$ cat src/rtl/sys_array_pkg.sv
// Shared constants and the operand feeder state encoding for the systolic array front end.
package sys_array_pkg;

  localparam int unsigned DATA_W          = 32;
  localparam int unsigned PAIR_W          = 64;
  localparam int unsigned DEFAULT_ROWS    = 4;
  localparam int unsigned DEFAULT_K_DEPTH = 8;

  typedef enum logic [1:0] {
    IDLE   = 2'd0,
    GATHER = 2'd1,
    DRAIN  = 2'd2,
    DONE   = 2'd3
  } feeder_state_e;

endpackage

$ cat src/rtl/skew_delay_line.sv
// Data+valid shift register with a common hold enable; DEPTH=0 degenerates to a wire.
module skew_delay_line #(
  parameter int unsigned DEPTH  = 1,
  parameter int unsigned DATA_W = 32
) (
  input  logic              clk,
  input  logic              reset,
  input  logic              en,
  input  logic [DATA_W-1:0] in_data,
  input  logic              in_valid,
  output logic [DATA_W-1:0] out_data,
  output logic              out_valid
);

  if (DEPTH == 0) begin : g_pass
    logic unused_ctrl;
    assign unused_ctrl = ^{clk, reset, en};
    assign out_data    = in_data;
    assign out_valid   = in_valid;
  end else begin : g_shift
    logic [DATA_W-1:0] data_q [DEPTH];
    logic [DEPTH-1:0]  valid_q;

    always_ff @(posedge clk or posedge reset) begin
      if (reset) begin
        for (int k = 0; k < DEPTH; k++) begin
          data_q[k] <= '0;
        end
        valid_q <= '0;
      end else if (en) begin
        data_q[0]  <= in_data;
        valid_q[0] <= in_valid;
        for (int k = 1; k < DEPTH; k++) begin
          data_q[k]  <= data_q[k-1];
          valid_q[k] <= valid_q[k-1];
        end
      end
    end

    assign out_data  = data_q[DEPTH-1];
    assign out_valid = valid_q[DEPTH-1];
  end

endmodule

$ cat src/rtl/operand_skew_feeder.sv
// Gathers paired operand words into column vectors and feeds the PE array rows with a
// diagonal skew, framing K_DEPTH columns per tile followed by a drain of the skew chain.
module operand_skew_feeder #(
  parameter int unsigned DATA_W  = sys_array_pkg::DATA_W,
  parameter int unsigned ROWS    = sys_array_pkg::DEFAULT_ROWS,
  parameter int unsigned K_DEPTH = sys_array_pkg::DEFAULT_K_DEPTH
) (
  input  logic                              clk,
  input  logic                              reset,
  input  logic                              start,
  input  logic [sys_array_pkg::PAIR_W-1:0]  in_data,
  input  logic                              in_valid,
  output logic                              in_ready,
  input  logic                              array_stall,
  output logic [ROWS*DATA_W-1:0]            row_data,
  output logic [ROWS-1:0]                   row_valid,
  output logic                              busy,
  output logic                              tile_done
);

  import sys_array_pkg::PAIR_W;
  import sys_array_pkg::feeder_state_e;
  import sys_array_pkg::IDLE;
  import sys_array_pkg::GATHER;
  import sys_array_pkg::DRAIN;
  import sys_array_pkg::DONE;

  localparam int unsigned WORDS    = ROWS / 2;
  localparam int unsigned WIDX_W   = (WORDS > 1) ? $clog2(WORDS) : 1;
  localparam int unsigned COL_W    = (K_DEPTH > 1) ? $clog2(K_DEPTH) : 1;
  localparam int unsigned DRN_W    = $clog2(ROWS);
  localparam int unsigned GATHER_W = (ROWS > 2) ? (ROWS - 2) * DATA_W : DATA_W;

  localparam logic [WIDX_W-1:0] LAST_WORD = WIDX_W'(WORDS - 1);
  localparam logic [COL_W-1:0]  LAST_COL  = COL_W'(K_DEPTH - 1);
  localparam logic [DRN_W-1:0]  LAST_DRN  = DRN_W'(ROWS - 2);

  feeder_state_e         state_q, state_d;
  logic [WIDX_W-1:0]     word_idx_q, word_idx_d;
  logic [COL_W-1:0]      col_q, col_d;
  logic [DRN_W-1:0]      drn_q, drn_d;
  logic [GATHER_W-1:0]   gather_q, gather_d;

  logic                  advance;
  logic                  accept;
  logic                  launch;
  logic [DATA_W-1:0]     elem_hi;
  logic [DATA_W-1:0]     elem_lo;
  logic [ROWS*DATA_W-1:0] col_vec;
  logic [ROWS*DATA_W-1:0] lane_in_data;
  logic [ROWS*DATA_W-1:0] lane_out_data;
  logic [ROWS-1:0]        lane_out_valid;
  logic [ROWS*DATA_W-1:0] row_data_q;
  logic [ROWS-1:0]        row_valid_q;

  // A stalled array freezes every register in the block, so one enable gates them all.
  assign advance  = !array_stall;
  assign in_ready = (state_q == GATHER) && advance;
  assign accept   = in_valid && in_ready;
  assign launch   = accept && (word_idx_q == LAST_WORD);

  assign elem_hi = in_data[PAIR_W-1 -: DATA_W];
  assign elem_lo = in_data[DATA_W-1:0];

  // Last word of a column bypasses the gather register and joins the buffered elements.
  if (ROWS > 2) begin : g_col_gather
    assign col_vec = {elem_lo, elem_hi, gather_q};
  end else begin : g_col_direct
    assign col_vec = {elem_lo, elem_hi};
  end

  assign lane_in_data = launch ? col_vec : '0;

  always_comb begin
    state_d    = state_q;
    word_idx_d = word_idx_q;
    col_d      = col_q;
    drn_d      = drn_q;
    gather_d   = gather_q;

    unique case (state_q)
      IDLE: begin
        if (start) begin
          state_d = GATHER;
        end
      end
      GATHER: begin
        if (accept) begin
          if (launch) begin
            word_idx_d = '0;
            if (col_q == LAST_COL) begin
              col_d   = '0;
              state_d = DRAIN;
            end else begin
              col_d = col_q + 1'b1;
            end
          end else begin
            word_idx_d = word_idx_q + 1'b1;
          end
        end
      end
      DRAIN: begin
        if (drn_q == LAST_DRN) begin
          drn_d   = '0;
          state_d = DONE;
        end else begin
          drn_d = drn_q + 1'b1;
        end
      end
      DONE: begin
        state_d = IDLE;
      end
      default: begin
        state_d = IDLE;
      end
    endcase

    for (int j = 0; j + 1 < WORDS; j++) begin
      if (accept && !launch && (word_idx_q == WIDX_W'(j))) begin
        gather_d[(2 * j) * DATA_W +: DATA_W]     = elem_hi;
        gather_d[(2 * j + 1) * DATA_W +: DATA_W] = elem_lo;
      end
    end
  end

  always_ff @(posedge clk or posedge reset) begin
    if (reset) begin
      state_q    <= IDLE;
      word_idx_q <= '0;
      col_q      <= '0;
      drn_q      <= '0;
      gather_q   <= '0;
    end else if (advance) begin
      state_q    <= state_d;
      word_idx_q <= word_idx_d;
      col_q      <= col_d;
      drn_q      <= drn_d;
      gather_q   <= gather_d;
    end
  end

  // Row i sits behind i extra stages, producing the diagonal wavefront.
  for (genvar i = 0; i < ROWS; i++) begin : g_lane
    skew_delay_line #(
      .DEPTH  (i),
      .DATA_W (DATA_W)
    ) u_lane (
      .clk       (clk),
      .reset     (reset),
      .en        (advance),
      .in_data   (lane_in_data[i*DATA_W +: DATA_W]),
      .in_valid  (launch),
      .out_data  (lane_out_data[i*DATA_W +: DATA_W]),
      .out_valid (lane_out_valid[i])
    );
  end

  always_ff @(posedge clk or posedge reset) begin
    if (reset) begin
      row_data_q  <= '0;
      row_valid_q <= '0;
    end else if (advance) begin
      row_data_q  <= lane_out_data;
      row_valid_q <= lane_out_valid;
    end
  end

  assign row_data  = row_data_q;
  assign row_valid = row_valid_q;
  assign busy      = (state_q != IDLE);
  assign tile_done = (state_q == DONE);

endmodule
$ cat config.mk
export PLATFORM = ihp-sg13g2
export DESIGN_NAME = operand_skew_feeder
export DESIGN_NICKNAME = d
export VERILOG_FILES = /design/src/rtl/sys_array_pkg.sv /design/src/rtl/skew_delay_line.sv /design/src/rtl/operand_skew_feeder.sv
export SDC_FILE = /design/constraint.sdc
export NUM_CORES = 1
export LEC_CHECK = 0
export ABC_CLOCK_PERIOD_IN_PS = 7900
export BUFFER_PORTS_ARGS = -buffer_cell sg13g2_buf_2
export CORE_MARGIN = 20
export CORE_UTILIZATION = 30
export DETAILED_ROUTE_END_ITERATION = 16
export MAX_ROUTING_LAYER = Metal4
export PLACE_DENSITY_LB_ADDON = 0.08
export SKIP_LAST_GASP = 1
export SYNTH_ARGS = -nofsm -noshare
export SYNTH_HDL_FRONTEND = slang
export SYNTH_SLANG_ARGS = --single-unit
$ cat constraint.sdc
create_clock -name clk -period 7.9 [get_ports clk]
set_clock_uncertainty 0.2 [all_clocks]
set_input_delay 0.79 -clock clk [delete_from_list [all_inputs] [get_ports clk]]
set_output_delay 0.79 -clock clk [all_outputs]
set_load 0.01 [all_outputs]
==> flow_summary.json, run 1 <==
{
  "nWellTaps": 0,
  "start_util": 0.303,
  "hpwlAfterDp_mm": 37.7,
  "ys_types": 25,
  "gr-total-overflow": 0,
  "dpl_cell_area_sq_mm": 0.0302,
  "slew_headroom": 0.846,
  "yosysTopAreaCell": "dfrbpq_1",
  "ys_ff_latch": 396,
  "numCtsBuffers": 59,
  "rows": 80,
  "finalNetCount": 1554,
  "drv_cap": 0,
  "remaining_drc_errors": 0,
  "layout_common_cells": "396 x dfrbpq_1, 260 x mux2_1, 203 x buf_2",
  "holdBufCountCts": 0,
  "peakVddDrop_v": 0.00183,
  "cts-resized-gates": 0,
  "setup_viol": 0,
  "yosysSeqAreaShare": 0.694,
  "final_common_cell": "dfrbpq_1",
  "synth.area.top_cells": "dfrbpq_1 69%, mux2_1 17%, o21ai_1 4.3%",
  "final_core_util": 0.359,
  "final.setup.tns_ns": 0,
  "dr.pass1.iters": 4,
  "hold_viol": 0,
  "grt_max_degree": 9,
  "fin_ws_ns": 5.21,
  "critPathMaxFanout": 8,
  "fmax_ghz": 0.371,
  "die_height_microns": 345,
  "fp.dieW_microns": 345,
  "synth_top_area_share": 0.694,
  "drv_fanout": 0,
  "rsz0062_at_grt": "no",
  "layout-drive-gt1-share": 0.183,
  "power_leakage_nw": 3920,
  "synth_area_per_cell_sq_um": 24.6,
  "hold_path.class": "flip-flop to flip-flop",
  "finalWeightedCongestion": 0.640,
  "antenna_found_initial": 0,
  "power.density_mw_per_mm2": 183,
  "pin_count": 204,
  "period_needed_ns": 2.69,
  "die_area_sq_mm": 0.119,
  "antenna_cells": 0,
  "crit_path_end_kind": "flip-flop",
  "syn_area_sq_mm": 0.0280,
  "worstMarginPinSlew_ns": 0.386,
  "syn-num-nets": 1207,
  "clockBufferDepth": 3,
  "vias": 8741,
  "fin_area_sq_mm": 0.0331,
  "io_buffer_count": 203,
  "synthCells": 1138,
  "grt_pass1_wl_mm": 76.0,
  "place_ws_ns": 4.86,
  "cts_sinks": 396,
  "cts_root_buffer": "buf_16",
  "drt-total-wl_mm": 50.0,
  "drtAntennaViolNets": 0,
  "worstSetupStartpoint": "array_stall",
  "cts_setup_buffers": 0,
  "r2r_start": "state_q[0]",
  "slew_viol_final": 0,
  "cts_tree": "done",
  "viasPerCell": 5.87,
  "areaGrowthSynthToFinish_pct": 18.5,
  "outcome": "completed",
  "ys_warn_count": 1,
  "critPathKind": "input port to flip-flop",
  "arrival_ns": 2.66,
  "avgRoutedWirePerCell_microns": 33.6,
  "fin_crit_sh": 0.341,
  "path_clk_slew_ns": 0.02,
  "worstSkewPairLatency_ns": 0.29,
  "first_global_vias": 10300,
  "critPathLaunchType": "input port",
  "min_from": "g_lane[2].u_lane.g_shift.data_q[37]",
  "grt_usage": 0.0767,
  "required_ns": 7.87,
  "coreArea_sq_mm": 0.0922,
  "drt_iter0_drc": 224,
  "htree_levels": 3
}
==> per-stage QoR <==
stage / instances / total power [mW] / hold WS, ns
after global routing: 1490 / 6.31 / 0.0993
after floorplan: 1138 / 4.09 / 0.0657
after CTS: 1490 / 6.13 / 0.0871
final: 1490 / 6.07 / 0.0856
after global placement: 1424 / 4.31 / 0.0748
after detailed placement: 1424 / 4.31 / 0.0803
==> power by group <==
part	switching (mW)	internal [mW]	total [mW]
Clock	0.611	1.20	1.81
Sequential	0.183	3.44	3.62
Combinational	0.279	0.355	0.634
==> per-layer routing <==
metal	vias to the layer above	share of wire	routed length, microns	track usage
Metal3	11	0.49	24500	0.0990
Metal1	4783	-	-	-
Metal5	-	0	0	-
Metal4	0	0.0010	51	0
Metal2	3947	0.51	25500	0.126
==> path summary, 6_finish.rpt <==
check | end | slack [ns] | cells past startpoint
min in group asynchronous | g_lane[2].u_lane.g_shift.valid_q[0] | 0.73 | 3
min reg2reg | g_lane[2].u_lane.g_shift.data_q[37] | 0.09 | 2
max | row_data[96] | 5.21 | 10
min | g_lane[2].u_lane.g_shift.data_q[37] | 0.09 | 2
max in group asynchronous | g_lane[3].u_lane.g_shift.data_q[36] | 5.37 | 9
max reg2reg | g_lane[1].u_lane.out_data[7] | 5.46 | 10
==> state kept, by name, summed over array words and instances, names as in the netlist <==
signal / count
row_data: 128
col_q: 3
row_valid: 3
g_lane.u_lane.out_data: 96
gather_q: 64
word_idx_q: 1
g_lane.u_lane.g_shift.data_q: 96
state_q: 2
g_lane.u_lane.g_shift.valid_q: 1
drn_q: 2
==> synth_stat cells <==
master	count
buf_2	26
inv_1	133
xor2_1	2
buf_4	11
nor4_1	1
or2_1	1
nor2b_2	1
and2_1	1
nand2b_2	2
a21oi_1	1
mux2_1	260
a21o_1	1
buf_8	7
nor3_1	2
nand4_1	2
a221oi_1	1
nor2b_1	2
nor3_2	1
o21ai_1	133
buf_1	19
nand2_1	130
nor2_1	2
nand2b_1	1
xnor2_1	2
dfrbpq_1	396
==> cell families after synthesis <==
kind of cell           after synthesis  share of synthesized area
XOR/XNOR                             4                    0.00208
AO/OA/AOI/OAI                      136                     0.0445
AND/OR/NAND/NOR                    146                     0.0398
multiplexers                       260                      0.169
flip-flops                         396                      0.694
buffers and inverters              196                     0.0509
==> critical path, cell delays in order <==
cell and delay, ns:
buf_2 0.06, buf_1 0.16, buf_1 0.22, buf_1 0.19, buf_1 0.20, buf_1 0.19
buf_1 0.19, buf_1 0.20, buf_1 0.25, mux2_1 0.21
==> final cells by class <==
class	count	area [sq um]
clock buffers	65	2950
flip-flops and latches	396	19400
multi-input cells	546	7130
repair buffers	349	2900
fillers	5662	59100
inverters	133	724
clock inverters	1	10.9
Power figures use the tool's default switching activity.
==> run 2, diff against run 1 <==
ABC_CLOCK_PERIOD_IN_PS = 2800   (was 7900)
clock period = 2.8 ns   (was 7.9 ns; I/O delays follow)
==> flow_summary.json, run 2 (synthesis gave the netlist of run 1 again) <==
{
  "layout_common_cells": "396 x dfrbpq_1, 260 x mux2_1, 208 x buf_2",
  "period_needed_ns": 1.87,
  "p_sw_frac": 0.176,
  "start_util": 0.303,
  "antenna_found_initial": 0,
  "clkPwrFrac": 0.296,
  "cts-resized-gates": 0,
  "cts_tree": "done",
  "finalWeightedCongestion": 0.646,
  "hold_viol": 0,
  "path_cells": "nor2b_2, nand4_1, buf_1, buf_1, o21ai_1",
  "cts_root_buffer": "buf_16",
  "first_global_vias": 10500,
  "rsz0062_at_grt": "no",
  "gr-total-overflow": 0,
  "pin_count": 204,
  "regToRegEndpoint": "row_data[22]",
  "nWellTaps": 0,
  "hpwlAfterDp_mm": 37.6,
  "die_height_microns": 345,
  "crit_top_cell": "buf_1",
  "drt-total-wl_mm": 50.6,
  "fp.dieW_microns": 345,
  "coreArea_sq_mm": 0.0922,
  "peakVddDrop_v": 0.00678,
  "path_clk_slew_ns": 0.03,
  "largest_register_ffs": 128,
  "critPathKind": "flip-flop to flip-flop",
  "layout-drive-gt1-share": 0.181,
  "worstMarginPinSlew_ns": 0.588,
  "slew_viol_final": 0,
  "areaGrowthSynthToFinish_pct": 22.7,
  "grt_usage": 0.0771,
  "finalNetCount": 1630,
  "power_leakage_nw": 3860,
  "grt_max_degree": 9,
  "rows": 80,
  "arrival_ns": 1.81,
  "power.density_mw_per_mm2": 500,
  "final_common_cell": "dfrbpq_1",
  "critPathLaunchType": "flip-flop",
  "critPathMaxFanout": 8,
  "cts_sinks": 396,
  "place_ws_ns": 0.659,
  "htree_levels": 3,
  "clockBufferDepth": 3,
  "drtAntennaViolNets": 0,
  "crit_path_end_kind": "flip-flop",
  "io_buffer_count": 203,
  "avgRoutedWirePerCell_microns": 32.3,
  "drv_cap": 0,
  "cts_setup_buffers": 0,
  "slowest_stage": "nand4_1",
  "required_ns": 2.75,
  "drt_iter0_drc": 223,
  "r2r_start": "state_q[0]",
  "drv_fanout": 0,
  "fin_ws_ns": 0.933,
  "seqPwrFrac": 0.595,
  "rr_worst_depth": 5,
  "fmax_ghz": 0.536,
  "worstSetupStartpoint": "state_q[0]",
  "numCtsBuffers": 59,
  "grt_pass1_wl_mm": 76.4,
  "vias": 9046,
  "p_int_mw": 14.1,
  "crit_end": "row_data[22]",
  "antenna_cells": 0,
  "final.setup.tns_ns": 0,
  "fin_crit_sh": 0.667,
  "viasPerCell": 5.78,
  "setup_viol": 0,
  "power.switching_mw": 3.03,
  "hold_path.class": "input port to flip-flop",
  "die_area_sq_mm": 0.119,
  "max_stage_delay_ns": 0.51,
  "ff2ff_setup_slack_ns": 0.93,
  "outcome": "completed",
  "comb_power_share": 0.108,
  "dr.pass1.iters": 4,
  "remaining_drc_errors": 0,
  "worstSkewPairLatency_ns": 0.29,
  "slew_headroom": 0.766
}
## run 2: metrics by stage
step | utilization | cell area [sq um] | hold slack (ns) | std cells | power [mW]
floorplan | - | 28000 | 0.0657 | 1138 | 11.4
global route | 0.372 | 34300 | 0.0123 | 1566 | 17.9
global placement | 0.329 | 30300 | 0.0775 | 1435 | 12.2
finish | 0.372 | 34300 | 0.0666 | 1566 | 17.2
CTS | 0.372 | 34300 | 0.00563 | 1566 | 17.4
detailed placement | 0.329 | 30300 | 0.0814 | 1435 | 12.2
## run 2: worst min path at each step
| stage | from | to | slack [ns] | depth (start not counted) |
|---|---|---|---|---|
| floorplan | col_q[2] | col_q[2] | 0.07 | 1 |
| finish | in_valid | col_q[1] | 0.07 | 4 |
| CTS | in_valid | col_q[1] | 0.006 | 4 |
| detailed placement | g_lane[2].u_lane.g_shift.data_q[62] | g_lane[2].u_lane.g_shift.data_q[62] | 0.08 | 2 |
| global route | in_valid | col_q[1] | 0.01 | 4 |
| global placement | g_lane[2].u_lane.g_shift.data_q[63] | g_lane[2].u_lane.g_shift.data_q[63] | 0.08 | 2 |
## run 2: what timing repair did
action	4_1_cts	5_1_grt
setup endpoints to repair	0	0
hold buffers	65	0
endpoints found under the hold margin	129	0
## run 2: per-layer routing
layer	wire, microns	vias to the layer above	GRT usage
Metal5	0	-	-
Metal4	54	0	0
Metal3	25000	16	0.102
Metal2	25600	4093	0.123
Metal1	-	4937	-
## run 2: layout make-up
type	instances	area [sq um]
Clock buffer	65	2950
Fill cell	5627	57900
Sequential cell	396	19400
Clock inverter	1	10.9
Inverter	133	729
Multi-Input combinational cell	546	7130
Timing Repair Buffer	425	4090
## run 2: critical path: cells and delay by family (launching register included)
family | cells | cell delay (ns)
buffers and inverters | 2 | 0.48
flip-flops | 1 | 0.26
AO/OA/AOI/OAI | 1 | 0.13
AND/OR/NAND/NOR | 2 | 0.66
## run 2: power by group through the flow
stage	Combinational [mW]	Clock, mW	Sequential [mW]
2_1_floorplan	1.17	0	10.2
3_3_place_gp	1.84	0	10.3
6_report	1.86	5.09	10.2
5_1_grt	2.09	5.40	10.4
4_1_cts	1.92	5.19	10.3
3_5_place_dp	1.87	0	10.3
==> run 3, diff against run 2 <==
ABC_AREA = 1   (was unset)
ABC_CLOCK_PERIOD_IN_PS = 1600   (was 2800)
clock period = 1.6 ns   (was 2.8 ns; I/O delays follow)
==> flow_summary.json, run 3 <==
{
  "finalNetCount": 1849,
  "ys_types": 22,
  "cts_root_buffer": "buf_16",
  "die_area_sq_mm": 0.120,
  "min_from": "array_stall",
  "viasPerCell": 5.60,
  "antenna_found_initial": 0,
  "htree_levels": 3,
  "clockBufferDepth": 3,
  "outcome": "completed",
  "ff2ff_setup_slack_ns": 0.18,
  "rr_worst_depth": 8,
  "grt_max_degree": 9,
  "critPathKind": "input port to flip-flop",
  "period_needed_ns": 1.54,
  "slew_viol_final": 0,
  "synth_most_common_cell": "dfrbpq_1",
  "drt_iter0_drc": 258,
  "power_leakage_nw": 3840,
  "drv_fanout": 0,
  "crit_family": "buffers and inverters",
  "pin_count": 204,
  "yosysTopAreaCell": "dfrbpq_1",
  "start_util": 0.304,
  "wl_metal3_mm": 24.2,
  "remaining_drc_errors": 0,
  "drv_cap": 0,
  "worstSkewPairLatency_ns": 0.28,
  "slew_headroom": 0.885,
  "syn-num-nets": 1392,
  "final_common_cell": "dfrbpq_1",
  "cts_tree": "done",
  "holdWs_ns": 0.0456,
  "crit_top_cell": "buf_2",
  "synthCells": 1323,
  "grt_usage": 0.0780,
  "gr-total-overflow": 0,
  "clkPwrFrac": 0.319,
  "io_buffer_count": 203,
  "wl_metal2_mm": 27.3,
  "dp_cells": 1650,
  "worstMarginPinSlew_ns": 0.289,
  "dpl_cell_area_sq_mm": 0.0308,
  "ys_warn_count": 1,
  "fmax_ghz": 0.648,
  "multiInputGateArea_sq_mm": 0.00689,
  "path_clk_slew_ns": 0.02,
  "synth_area_per_cell_sq_um": 21.3,
  "fin_cells": 1785,
  "antenna_cells": 0,
  "arrival_ns": 1.49,
  "path_cells": "buf_2, dlygate4sd3_1, nor3_2, nand2_2, buf_4, buf_2, buf_2, o21ai_1",
  "final.setup.tns_ns": 0,
  "worstHoldPathCells": 4,
  "power.switching_mw": 4.83,
  "synth.area.top_cells": "dfrbpq_1 69%, mux2_1 8.4%, o21ai_1 7.4%",
  "fp.dieW_microns": 346,
  "synth_top_area_share": 0.690,
  "drt-total-wl_mm": 51.9,
  "cts_setup_buffers": 0,
  "min_delay_worst_endpoint": "g_lane[2].u_lane.g_shift.data_q[55]",
  "avgRoutedWirePerCell_microns": 29.1,
  "r2r_start": "state_q[1]",
  "regToRegEndpoint": "g_lane[3].u_lane.g_shift.data_q[68]",
  "route.metal4.wl_microns": 414,
  "finalWeightedCongestion": 0.642,
  "path_buf_inv": 5,
  "grt_pass1_wl_mm": 79.6,
  "critPathMaxFanout": 8,
  "comb_power_share": 0.090,
  "rsz0062_at_grt": "no",
  "max_stage_delay_ns": 0.44,
  "vias": 9998,
  "drtAntennaViolNets": 0,
  "nWellTaps": 0,
  "setup_viol": 0,
  "hpwlAfterDp_mm": 39.0,
  "numCtsBuffers": 59,
  "rows": 80,
  "layout-drive-gt1-share": 0.184,
  "die_height_microns": 346,
  "hold_viol": 0,
  "synthFlopType": "dfrbpq_1",
  "fin_area_sq_mm": 0.0349,
  "p_total_mw": 27.8,
  "slowest_stage": "dlygate4sd3_1",
  "seqPwrFrac": 0.591,
  "syn_area_sq_mm": 0.0281,
  "fin_crit_sh": 0.964,
  "required_ns": 1.55,
  "ys_ff_latch": 396,
  "coreArea_sq_mm": 0.0925,
  "p_sw_frac": 0.174,
  "n_fill_cell": 5702,
  "layout_common_cells": "396 x dfrbpq_1, 237 x buf_2, 234 x nand2_1",
  "power.density_mw_per_mm2": 796,
  "critPathLaunchType": "input port",
  "cts_sinks": 396,
  "crit_path_end_kind": "flip-flop",
  "regArea_sq_mm": 0.0194,
  "synth_commonest_cells": "396 x dfrbpq_1, 234 x nand2_1, 229 x o21ai_1, 172 x inv_1, 130 x mux2_1",
  "p_int_mw": 22.9,
  "largest_register_ffs": 128,
  "yosysSeqAreaShare": 0.690,
  "areaGrowthSynthToFinish_pct": 24.0,
  "first_global_vias": 11400,
  "hold_path.class": "input port to flip-flop",
  "dr.pass1.iters": 4,
  "peakVddDrop_v": 0.00885
}
-- run 3: routing by layer --
layer | vias up | share of wire | track usage
Metal5 | - | 0 | -
Metal4 | 0 | 0.0080 | 0.000350
Metal3 | 29 | 0.47 | 0.0977
Metal2 | 4447 | 0.53 | 0.131
Metal1 | 5522 | - | -
-- run 3: per-stage QoR --
stage / util / setup WS [ns]
detailed placement: 0.333 / 0.134
CTS: 0.377 / 0.0655
global placement: 0.333 / 0.192
global route: 0.377 / 0.000823
floorplan: - / 0.163
finish: 0.377 / 0.0569
-- run 3: layout make-up --
cell class | instances | share of cell area
multi-input combinational | 678 | 0.197
inverter | 173 | 0.0275
timing repair buffer | 472 | 0.134
clock buffer | 65 | 0.0845
sequential | 396 | 0.556
clock inverter | 1 | 0.000312
-- run 3: worst max-delay path by stage --
stage                           start                             endpoint  slack (ns)  depth (start not counted)
final                     array_stall  g_lane[3].u_lane.g_shift.data_q[68]        0.06                          8
after CTS                 array_stall  g_lane[2].u_lane.g_shift.data_q[55]        0.07                          8
after floorplan                 reset                             col_q[0]        0.16                          1
after detailed placement   state_q[1]  g_lane[2].u_lane.g_shift.data_q[36]        0.13                          8
after global routing      array_stall                         gather_q[35]      0.0008                          8
after global placement    array_stall        g_lane[2].u_lane.out_data[17]        0.19                          5
-- run 3: tightest hold or removal path, cell delays in order --
cell	delay [ns]
buf_2	0.11
buf_1	0.13
nand2_1	0.05
o21ai_1	0.05
-- run 3: what timing repair did --
item | 4_1_cts | 5_1_grt
hold buffers | 69 | 0
hold endpoints to repair | 134 | 0
gates resized for setup | 0 | 5
endpoints found under the setup margin | 0 | 24
-- run 3: kinds of logic (layout without fill, tap and decap cells) --
kind of cell	Yosys count	after routing	share of synthesized area
compound gates	262	262	0.0845
xor+xnor	3	3	0.00155
buf+inv	249	711	0.0657
flops	396	396	0.690
mux	130	130	0.0838
simple gates	283	283	0.0749
-- run 3: power by group through the flow --
stage | registers (mW) | clock network [mW] | logic (mW)
3_5_place_dp | 16.5 | 0 | 2.45
3_3_place_gp | 16.6 | 0 | 2.42
4_1_cts | 16.5 | 9.03 | 2.57
2_1_floorplan | 16.4 | 0 | 1.52
6_report | 16.4 | 8.86 | 2.49
5_1_grt | 16.6 | 9.40 | 2.85
